[config.mk]
export PLATFORM = asap7
export DESIGN_NAME = fetch_unit
export DESIGN_NICKNAME = d
export VERILOG_FILES = /design/src/rtl/fetch_unit.sv
export SDC_FILE = /design/constraint.sdc
export NUM_CORES = 1
export LEC_CHECK = 0
export ABC_AREA = 1
export BUFFER_PORTS_ARGS = -buffer_cell BUFx2_ASAP7_75t_R
export CAP_MARGIN = 20
export CORE_ASPECT_RATIO = 0.6
export CORE_UTILIZATION = 40
export CORNER = BC
export DETAILED_ROUTE_END_ITERATION = 7
export GPL_ROUTABILITY_DRIVEN = 0
export PLACE_DENSITY = 0.67
export SYNTH_ARGS = -nofsm -noshare
export SYNTH_HDL_FRONTEND = slang
export SYNTH_SLANG_ARGS = --single-unit
[constraint.sdc]
# times in ps, capacitances in fF
create_clock -name clk -period 417 [get_ports clk]
set_input_delay 83.4 -clock clk [delete_from_list [all_inputs] [get_ports clk]]
set_output_delay 83.4 -clock clk [all_outputs]
set_load 1 [all_outputs]
[src/rtl/fetch_unit.sv]
// Instruction-fetch front end: owns the architectural PC, issues single-word
// reads, holds each fetched instruction until retire, and handles redirect/halt/fault.
module fetch_unit #(
  parameter int                Width       = 32,
  parameter logic [Width-1:0]  ResetVector = 32'h0000_0000
) (
  input  logic             clk,
  input  logic             rst,
  output logic             mem_req,
  output logic [Width-1:0] mem_addr,
  input  logic             mem_ack,
  input  logic [Width-1:0] mem_rdata,
  output logic [Width-1:0] inst,
  output logic [Width-1:0] inst_pc,
  output logic             inst_valid,
  input  logic             retire,
  input  logic [Width-1:0] next_pc,
  input  logic             ialign,
  output logic             fault_ialign,
  output logic [Width-1:0] fault_addr,
  input  logic             redirect,
  input  logic [Width-1:0] redirect_pc,
  input  logic             halt_req,
  output logic             halted
);

  typedef enum logic [2:0] {
    S_FETCH  = 3'd0,
    S_HOLD   = 3'd1,
    S_BUBBLE = 3'd2,
    S_HALTED = 3'd3,
    S_FAULT  = 3'd4
  } state_e;

  state_e           state_q, state_d;
  logic [Width-1:0] pc_q, pc_d;
  logic [Width-1:0] inst_q, inst_d;
  logic [Width-1:0] inst_pc_q, inst_pc_d;
  logic             fault_ialign_q, fault_ialign_d;
  logic [Width-1:0] fault_addr_q, fault_addr_d;
  logic             mem_req_q, mem_req_d;
  logic             inst_valid_q, inst_valid_d;
  logic             halted_q, halted_d;

  function automatic logic [Width-1:0] clear_bit0(input logic [Width-1:0] a);
    return a & ~{{(Width-1){1'b0}}, 1'b1};
  endfunction

  // Next-state and datapath selection
  always_comb begin
    state_d        = state_q;
    pc_d           = pc_q;
    inst_d         = inst_q;
    inst_pc_d      = inst_pc_q;
    fault_ialign_d = fault_ialign_q;
    fault_addr_d   = fault_addr_q;

    if (redirect) begin
      pc_d           = clear_bit0(redirect_pc);
      fault_ialign_d = 1'b0;
      // A pending request must see a stable address, so FETCH drains through BUBBLE.
      state_d        = (state_q == S_FETCH) ? S_BUBBLE : S_FETCH;
    end else begin
      unique case (state_q)
        S_FETCH: begin
          if (mem_req_q && mem_ack) begin
            inst_d    = mem_rdata;
            inst_pc_d = pc_q;
            state_d   = S_HOLD;
          end
        end
        S_HOLD: begin
          if (retire) begin
            if (ialign) begin
              fault_ialign_d = 1'b1;
              fault_addr_d   = next_pc;
              state_d        = S_FAULT;
            end else begin
              pc_d    = next_pc;
              state_d = halt_req ? S_HALTED : S_FETCH;
            end
          end
        end
        S_BUBBLE: state_d = S_FETCH;
        S_HALTED: begin
          if (!halt_req) state_d = S_FETCH;
        end
        S_FAULT:  state_d = S_FAULT;
        default:  state_d = S_FETCH;
      endcase
    end

    // Outputs are registered from the next state so they start clean out of reset.
    mem_req_d    = (state_d == S_FETCH);
    inst_valid_d = (state_d == S_HOLD);
    halted_d     = (state_d == S_HALTED);
  end

  always_ff @(posedge clk) begin
    if (rst) begin
      state_q        <= S_FETCH;
      pc_q           <= ResetVector;
      inst_q         <= '0;
      inst_pc_q      <= '0;
      fault_ialign_q <= 1'b0;
      fault_addr_q   <= '0;
      mem_req_q      <= 1'b0;
      inst_valid_q   <= 1'b0;
      halted_q       <= 1'b0;
    end else begin
      state_q        <= state_d;
      pc_q           <= pc_d;
      inst_q         <= inst_d;
      inst_pc_q      <= inst_pc_d;
      fault_ialign_q <= fault_ialign_d;
      fault_addr_q   <= fault_addr_d;
      mem_req_q      <= mem_req_d;
      inst_valid_q   <= inst_valid_d;
      halted_q       <= halted_d;
    end
  end

  assign mem_req      = mem_req_q;
  assign mem_addr     = pc_q;
  assign inst         = inst_q;
  assign inst_pc      = inst_pc_q;
  assign inst_valid   = inst_valid_q;
  assign fault_ialign = fault_ialign_q;
  assign fault_addr   = fault_addr_q;
  assign halted       = halted_q;

endmodule

==> results.yml, run 1 <==
logic_synthesis:
  syn_nets: 816
  synth_seq_area_share_pct: 42.0
  yosys.area.top_type: "DFFHQNx1"
  synthTopCellsByArea: "DFFHQNx1 42%, AOI21x1 16%, NAND2x1 9.3%, OAI21x1 8.5%, INVx1 6.6%"
  syn_inst: 713
  ys_ff_latch: 135
  synth.avg_cell_area_sq_um: 0.131
  yosys.area.top_type_share_pct: 42.0
  synthesis.area_sq_um: 93.7
  synth_cell_types: 22
  yosys_warnings: 1
sta:
  fin_crit_ps: 257
  max_slew_margin_pct: 44.5
  final.setup.tns_ps: 0
  worstMarginPinSlew_ps: 178
  clock_skew_ps: 3.81
  fmax_mhz: 3890
  finalSetupViolCount: 0
  period_share_pct: 61.7
  hold_ws_ps: 33.7
  rsz0062_at_grt: "false"
  drv_slew: 0
  hold_viol: 0
layout:
  antennaDiodeCount: 0
  layout-drive-gt1-share_pct: 34.2
  final_common_cell: "BUFx2"
  syn_to_final_growth_pct: 22.6
  nets: 1034
  regArea_sq_um: 39.4
  multi_input_area_sq_um: 42.0
  fill_cells: 1195
  layout_common_cells: "233 x BUFx2, 141 x INVx1, 135 x DFFHQNx1, 131 x AOI21x1, 100 x NAND2x1"
  utilization_pct: 50.2
clock_network:
  cts_setup_buffers: 0
  cts_sinks: 135
  cts_buffers: 17
  path_clk_slew_ps: 13
  htree_levels: 4
  cts_resized: 0
  clock_latency_ps: 63
  root_buffer: "BUFx4"
  cts_hold_buf: 0
  cts.path.max_buffers: 2
  cts_tree: "done"
drt:
  m3_length_um: 826
  drt_iter0_markers: 85
  m4_length_um: 245
  ant_nets: 0
  vias: 6577
  drt_wl_total_mm: 2.11
  wirelength_m2_um: 903
  wire_per_inst_um: 2.05
  drtPass1Iterations: 4
  drcViolationCount: 0
  viasPerCell: 6.39
grt:
  grt_pass1_vias: 6303
  grt_use_total_pct: 8.67
  grt_max_degree: 67
  grt-ovfl-total: 0
  grt_pass1_wl_mm: 3.29
power:
  peakVddDrop_uv: 3880
  pwr_density_cell_nw_per_um2: 10800
  leakage_nw: 68.9
setup_path:
  worst-r2r-setup-slack_ps: 160
  crit_fanout: 34
  end_kind: "register"
  cp-start-kind: "register"
  reg2reg_to: "inst[18]"
  crit_arrival_ps: 307
  crit_type: "register to register"
  slowest_delay_ps: 59
  critPathSlowestCell: "NAND2x2"
  rr_worst_depth: 6
  r2r-start: "state_q[1]"
  crit_required_ps: 466
  cp_cell_sequence: "NAND3x1, NOR2x2, NAND2x2, BUFx6f, OAI21x1, AOI21x1"
hold_path:
  worstHoldEndpoint: "inst[23]"
  hold_depth: 3
  hp-start: "mem_rdata[23]"
  hold_class: "input pin to register"
floorplanning:
  rows: 43
  ios: 235
  initial_core_util_pct: 40.9
  die_w_um: 21.8
  die_h_um: 13.9
  core-area_sq_um: 229
  die_area_sq_um: 301
run_status:
  status: "completed"
place:
  dp_hpwl_mm: 1.57
  port_buffers: 233
run:
  maxCapViolCount: 0
==> cells by family (layout without fill, tap and decap cells) <==
| family | after synthesis | count (layout) | share of synthesized area [%] |
|---|---|---|---|
| buffers and inverters | 194 | 425 | 13.2 |
| AND/OR/NAND/NOR | 153 | 153 | 15.1 |
| AO/OA/AOI/OAI | 231 | 231 | 29.7 |
| flip-flops | 135 | 135 | 42.0 |
==> final cells by class <==
cell class | instances | area share, %
inverter | 145 | 5.60
clock buffer | 22 | 4.20
tap | 86 | 2.18
sequential | 135 | 34.3
clock inverter | 10 | 0.990
multi-input combinational | 384 | 36.6
timing repair buffer | 248 | 16.2
==> registers in the layout, indices dropped and copies added, names as in the netlist <==
name          count
fault_addr       32
fault_ialign      1
halted            1
inst             32
inst_pc          32
inst_valid        1
mem_addr         32
mem_req           1
state_q           3
==> layer usage <==
metal / vias up / global-route usage (%) / part of all wire [%]
M1: 2659 / - / -
M2: 3385 / 20.3 / 43
M3: 382 / 13.9 / 39
M4: 151 / 4.80 / 12
M5: 0 / 4.18 / 6.3
M6: 0 / 0 / 0
M7: - / 0 / 0
==> synthesized netlist by cell type <==
cell type,instances
INVx1,142
DFFHQNx1,135
AOI21x1,131
NAND2x1,100
OAI21x1,68
AND2x2,31
AOI22x1,31
BUFx2,16
BUFx3,13
NOR2x1,10
BUFx6f,9
BUFx12f,7
NOR2x2,4
BUFx4f,3
NAND3x1,3
AND3x1,2
INVx2,2
NAND2x2,2
BUFx5,1
INVx3,1
NAND3x2,1
OA21x2,1
==> power breakdown <==
part           leakage (nW)  switching (mW)  internal, mW
clock                  5.38           0.226         0.344
combinational          41.4          0.0855        0.0636
sequential             22.1          0.0102         0.512
total                  68.9           0.321         0.919
==> how the worst max path moves through the flow <==
stage                     startpoint             to  slack [ps]  cells past startpoint
final                     state_q[1]       inst[18]         160                      6
after global routing      state_q[1]       inst[20]         155                      6
after CTS                 state_q[1]       inst[27]         163                      6
after detailed placement    redirect  fault_addr[5]         113                      7
after global placement      redirect  fault_addr[6]         113                      7
after floorplan             redirect    inst_pc[10]         211                      7
==> through the flow <==
step	cell area, sq um	power (mW)	worst slack, ps	std cells
4_1_cts	115	1.25	163	1030
5_1_grt	115	1.27	155	1030
3_3_place_gp	109	0.687	113	998
6_report	115	1.24	160	1030
2_1_floorplan	93.7	0.638	211	713
3_5_place_dp	109	0.687	113	998
==> worst max-delay path, delay by kind of cell, from the launching register on <==
kind	cells	cell delay, ps
buf+inv	1	38
compound gates	2	26
simple gates	3	103
flops	1	58
Power figures use the tool's default switching activity.
==> run 2, diff against run 1 <==
==> constraint.sdc (replaced) <==
# times in ps, capacitances in fF
create_clock -name clk -period 268 [get_ports clk]
set_input_delay 53.6 -clock clk [delete_from_list [all_inputs] [get_ports clk]]
set_output_delay 53.6 -clock clk [all_outputs]
set_load 1 [all_outputs]
==> results.yml, run 2 (same netlist as run 1, synthesis figures left out) <==
drt:
  drt_wl_total_mm: 2.05
  drtPass1Iterations: 4
  wire_per_inst_um: 1.99
  drcViolationCount: 0
  drt_iter0_markers: 94
  vias: 6631
  ant_nets: 0
  viasPerCell: 6.42
floorplanning:
  die_area_sq_um: 301
  rows: 43
  ios: 235
  core-area_sq_um: 229
  initial_core_util_pct: 40.9
  die_h_um: 13.9
  die_w_um: 21.8
grt:
  grt_pass1_wl_mm: 3.21
  grt_max_degree: 37
  grt_use_total_pct: 8.42
  grt-ovfl-total: 0
  grt_pass1_vias: 6120
  m4_usage_pct: 5.07
  m2_usage_pct: 20.1
  busiest_layer: "M2"
  use_m3_pct: 13.1
layout:
  layout_common_cells: "235 x BUFx2, 141 x INVx1, 135 x DFFHQNx1, 131 x AOI21x1, 100 x NAND2x1"
  regArea_sq_um: 39.4
  multi_input_area_sq_um: 42.0
  nets: 1037
  final_common_cell: "BUFx2"
  final_area_sq_um: 115
  syn_to_final_growth_pct: 23.2
  antennaDiodeCount: 0
  layout-drive-gt1-share_pct: 34.4
  fill_cells: 1197
sta:
  clock_skew_ps: 3.09
  max_slew_margin_pct: 61.3
  rsz0062_at_grt: "false"
  period_share_pct: 80.9
  drv_slew: 0
  hold_ws_ps: 3.76
  hold_viol: 0
  final.setup.tns_ps: 0
  worstMarginPinSlew_ps: 124
  fin_crit_ps: 217
  fmax_mhz: 4610
  finalSetupViolCount: 0
clock_network:
  cts_sinks: 135
  cts_hold_buf: 0
  cts_tree: "done"
  path_clk_slew_ps: 13
  htree_levels: 4
  cts.path.max_buffers: 2
  cts_resized: 0
  clock_latency_ps: 62
  cts_setup_buffers: 0
  cts_buffers: 17
  root_buffer: "BUFx4"
setup_path:
  end_kind: "register"
  crit_arrival_ps: 265
  crit_fanout: 33
  crit_type: "register to register"
  cp-start-kind: "register"
  worst-r2r-setup-slack_ps: 51
  critPathSlowestCell: "DFFHQNx1"
  slowest_delay_ps: 58
  crit_required_ps: 316
  cp_cell_sequence: "NAND3x1, NOR2x2, NAND2x2, BUFx6f, OAI21x1, AOI21x1"
place:
  port_buffers: 233
  placed_area_sq_um: 109
  dp_hpwl_mm: 1.61
hold_path:
  hold_class: "input pin to register"
run_status:
  status: "completed"
run:
  maxCapViolCount: 0
power:
  peakVddDrop_uv: 7170
  leakage_nw: 69.7
  pwr_density_cell_nw_per_um2: 16900
-- run 2: cell count changes in the layout (fill, tap and decap cells not counted) --
cell | before | now
BUFx4f | 1 | 6
BUFx2 | 233 | 235
CKINVDCx5p33 | 1 | 0
BUFx3 | 10 | 8
INVx5 | 4 | 0
INVx6 | 1 | 0
BUFx12 | 2 | 3
BUFx6f | 5 | 10
INVx3 | 6 | 4
-- run 2: final cells by class --
| cell class | count | area share [%] |
|---|---|---|
| multi-input cells | 384 | 36.4 |
| flip-flops and latches | 135 | 34.1 |
| repair buffers | 251 | 16.6 |
| inverters | 145 | 5.57 |
| clock buffers | 30 | 5.02 |
| well taps | 86 | 2.17 |
| clock inverters | 2 | 0.126 |
-- run 2: stage by stage --
| step | utilization, % | worst slack, ps | power [mW] | std cells |
|---|---|---|---|---|
| 2_1_floorplan | - | 92.1 | 0.992 | 713 |
| 3_3_place_gp | 47.8 | 48.2 | 1.07 | 1001 |
| 3_5_place_dp | 47.8 | 51.5 | 1.07 | 1001 |
| 4_1_cts | 50.4 | 60.7 | 1.96 | 1033 |
| 5_1_grt | 50.4 | 45.2 | 2.00 | 1033 |
| 6_report | 50.4 | 51.1 | 1.95 | 1033 |
-- run 2: power breakdown --
group	total [mW]	switching, mW	internal [mW]
Sequential	0.812	0.0158	0.797
Combinational	0.231	0.133	0.0981
Clock	0.902	0.310	0.592
Total	1.95	0.459	1.49
-- run 2: metal layers --
metal  wire length, um  vias to the layer above
M1                   -                     2665
M2                 890                     3422
M3                 793                      396
M4                 245                      148
M5                 123                        0
M6                   0                        0
M7                   0                        -
-- run 2: worst paths after layout --
kind,endpoint,cells past startpoint,startpoint
worst min register to register,inst[31],1,inst[31]
worst max register to register,inst_pc[28],6,state_q[1]
worst min-delay path,inst[30],3,mem_rdata[30]
worst max-delay path,inst_pc[28],6,state_q[1]
-- run 2: critical path, delay by kind of cell, from the launching register on --
kind	cells	cell delay (ps)
buffers and inverters	1	29
AND/OR/NAND/NOR	3	69
AO/OA/AOI/OAI	2	26
flip-flops	1	58
==> run 3, diff against run 2 <==
--- a/config.mk
+++ b/config.mk
@@ -13,7 +13,7 @@
 export CORNER = BC
 export DETAILED_ROUTE_END_ITERATION = 7
 export GPL_ROUTABILITY_DRIVEN = 0
-export PLACE_DENSITY = 0.67
+export PLACE_DENSITY = 0.69
 export SYNTH_ARGS = -nofsm -noshare
 export SYNTH_HDL_FRONTEND = slang
 export SYNTH_SLANG_ARGS = --single-unit
==> constraint.sdc (replaced) <==
# times in ps, capacitances in fF
create_clock -name clk -period 180 [get_ports clk]
set_input_delay 36 -clock clk [delete_from_list [all_inputs] [get_ports clk]]
set_output_delay 36 -clock clk [all_outputs]
set_load 1 [all_outputs]
==> results.yml, run 3 (same netlist as run 1, synthesis figures left out) <==
floorplanning:
  die_w_um: 21.8
  ios: 235
  rows: 43
  initial_core_util_pct: 40.9
  core-area_sq_um: 229
  die_h_um: 13.9
  die_area_sq_um: 301
sta:
  fin_crit_ps: 179
  period_share_pct: 99.4
  fmax_mhz: 5590
  max_slew_margin_pct: 65.5
  finalSetupViolCount: 0
  worstMarginPinSlew_ps: 110
  hold_viol: 0
  clock_skew_ps: 3.61
  rsz0062_at_grt: "true"
  drv_slew: 0
  hold_ws_ps: 2.56
setup_path:
  end_kind: "register"
  crit_type: "register to register"
  worst-r2r-setup-slack_ps: 1
  crit_arrival_ps: 231
  crit_required_ps: 232
  cp-start-kind: "register"
  crit_fanout: 14
layout:
  stdcell_count: 1283
  antennaDiodeCount: 0
  nets: 1287
  final_common_cell: "BUFx2"
  layout_common_cells: "431 x BUFx2, 141 x INVx1, 133 x DFFHQNx1, 131 x AOI21x1, 99 x NAND2x1"
  syn_to_final_growth_pct: 46.4
  layout-drive-gt1-share_pct: 48.5
drt:
  vias: 7863
  drt_iter0_markers: 88
  drtPass1Iterations: 4
  drt_wl_total_mm: 2.34
  wire_per_inst_um: 1.82
  drcViolationCount: 0
  viasPerCell: 6.13
  ant_nets: 0
grt:
  grt_max_degree: 41
  grt_pass1_wl_mm: 3.70
  grt_pass1_vias: 7510
  grt-ovfl-total: 0
  grt_use_total_pct: 9.54
run_status:
  status: "completed"
hold_path:
  hold_class: "input pin to register"
place:
  dp_hpwl_mm: 1.66
  port_buffers: 233
  dp.cells: 1038
clock_network:
  cts.path.max_buffers: 2
  root_buffer: "BUFx4"
  cts_sinks: 135
  htree_levels: 4
  cts_buffers: 17
  path_clk_slew_ps: 12
  clock_latency_ps: 62
  cts_tree: "done"
power:
  leakage_nw: 90.8
  peakVddDrop_uv: 11500
  pwr_density_cell_nw_per_um2: 22800
run:
  maxCapViolCount: 0
run 3: changes by cell type in the layout (fill, tap and decap cells not counted), sizes merged:
| cell | delta |
|---|---|
| INV | +4 |
| BUF | +246 |
run 3: layer usage:
metal	vias to the layer above	GRT usage [%]	wire, um
M1	3165	-	-
M2	4066	23.1	995
M3	502	16.4	977
M4	130	4.50	262
M5	0	3.05	104
M6	0	0	0
M7	-	0	0
run 3: worst max-delay path: stages, from the launching register on:
cell and delay, ps:
DFFHQNx2 55, NAND3x2 21, NOR2x2 12, NAND2x2 13, BUFx6f 20, BUFx12f 18, OAI21x1 10, AOI21x1 10
run 3: final timing paths:
path                                  from            end  cells past startpoint
worst max-delay path            state_q[2]    inst_pc[24]                      7
worst min-delay path            next_pc[7]  fault_addr[7]                      4
worst max register to register  state_q[2]    inst_pc[24]                      7
worst min register to register  inst_pc[4]     inst_pc[4]                      1
run 3: final cells by class:
class	instances	area [sq um]
multi-input combinational	384	42.2
clock buffer	26	5.89
clock inverter	6	0.467
fill	1147	91.7
timing repair buffer	501	40.3
tap	86	2.51
sequential	135	39.4
inverter	145	6.43
run 3: through the flow:
stage / utilization [%] / setup slack (ps) / instance area [sq um] / power, mW / TNS [ps]
finish: 59.9 / 1.14 / 137 / 3.12 / 0
global route: 59.9 / -4.72 / 137 / 3.19 / -88.8
CTS: 58.5 / 0.886 / 134 / 3.12 / 0
detailed placement: 49.7 / -3.76 / 114 / 1.61 / -83.7
global placement: 49.7 / -0.859 / 114 / 1.61 / -3.19
floorplan: - / 4.51 / 93.7 / 1.48 / 0
run 3: repair_timing:
item,in CTS,in global routing
endpoints found under the setup margin,33,73
hold buffers,189,8
gates cloned,0,1
setup buffers,0,15
gates resized for setup,1,23
pin swaps,0,17
endpoints found under the hold margin,96,8
run 3: report_power, final:
part	internal (mW)	leakage [nW]	switching [mW]
clock	0.944	6.03	0.494
sequential	1.19	22.2	0.0232
combinational	0.243	62.5	0.231
total	2.37	90.8	0.749
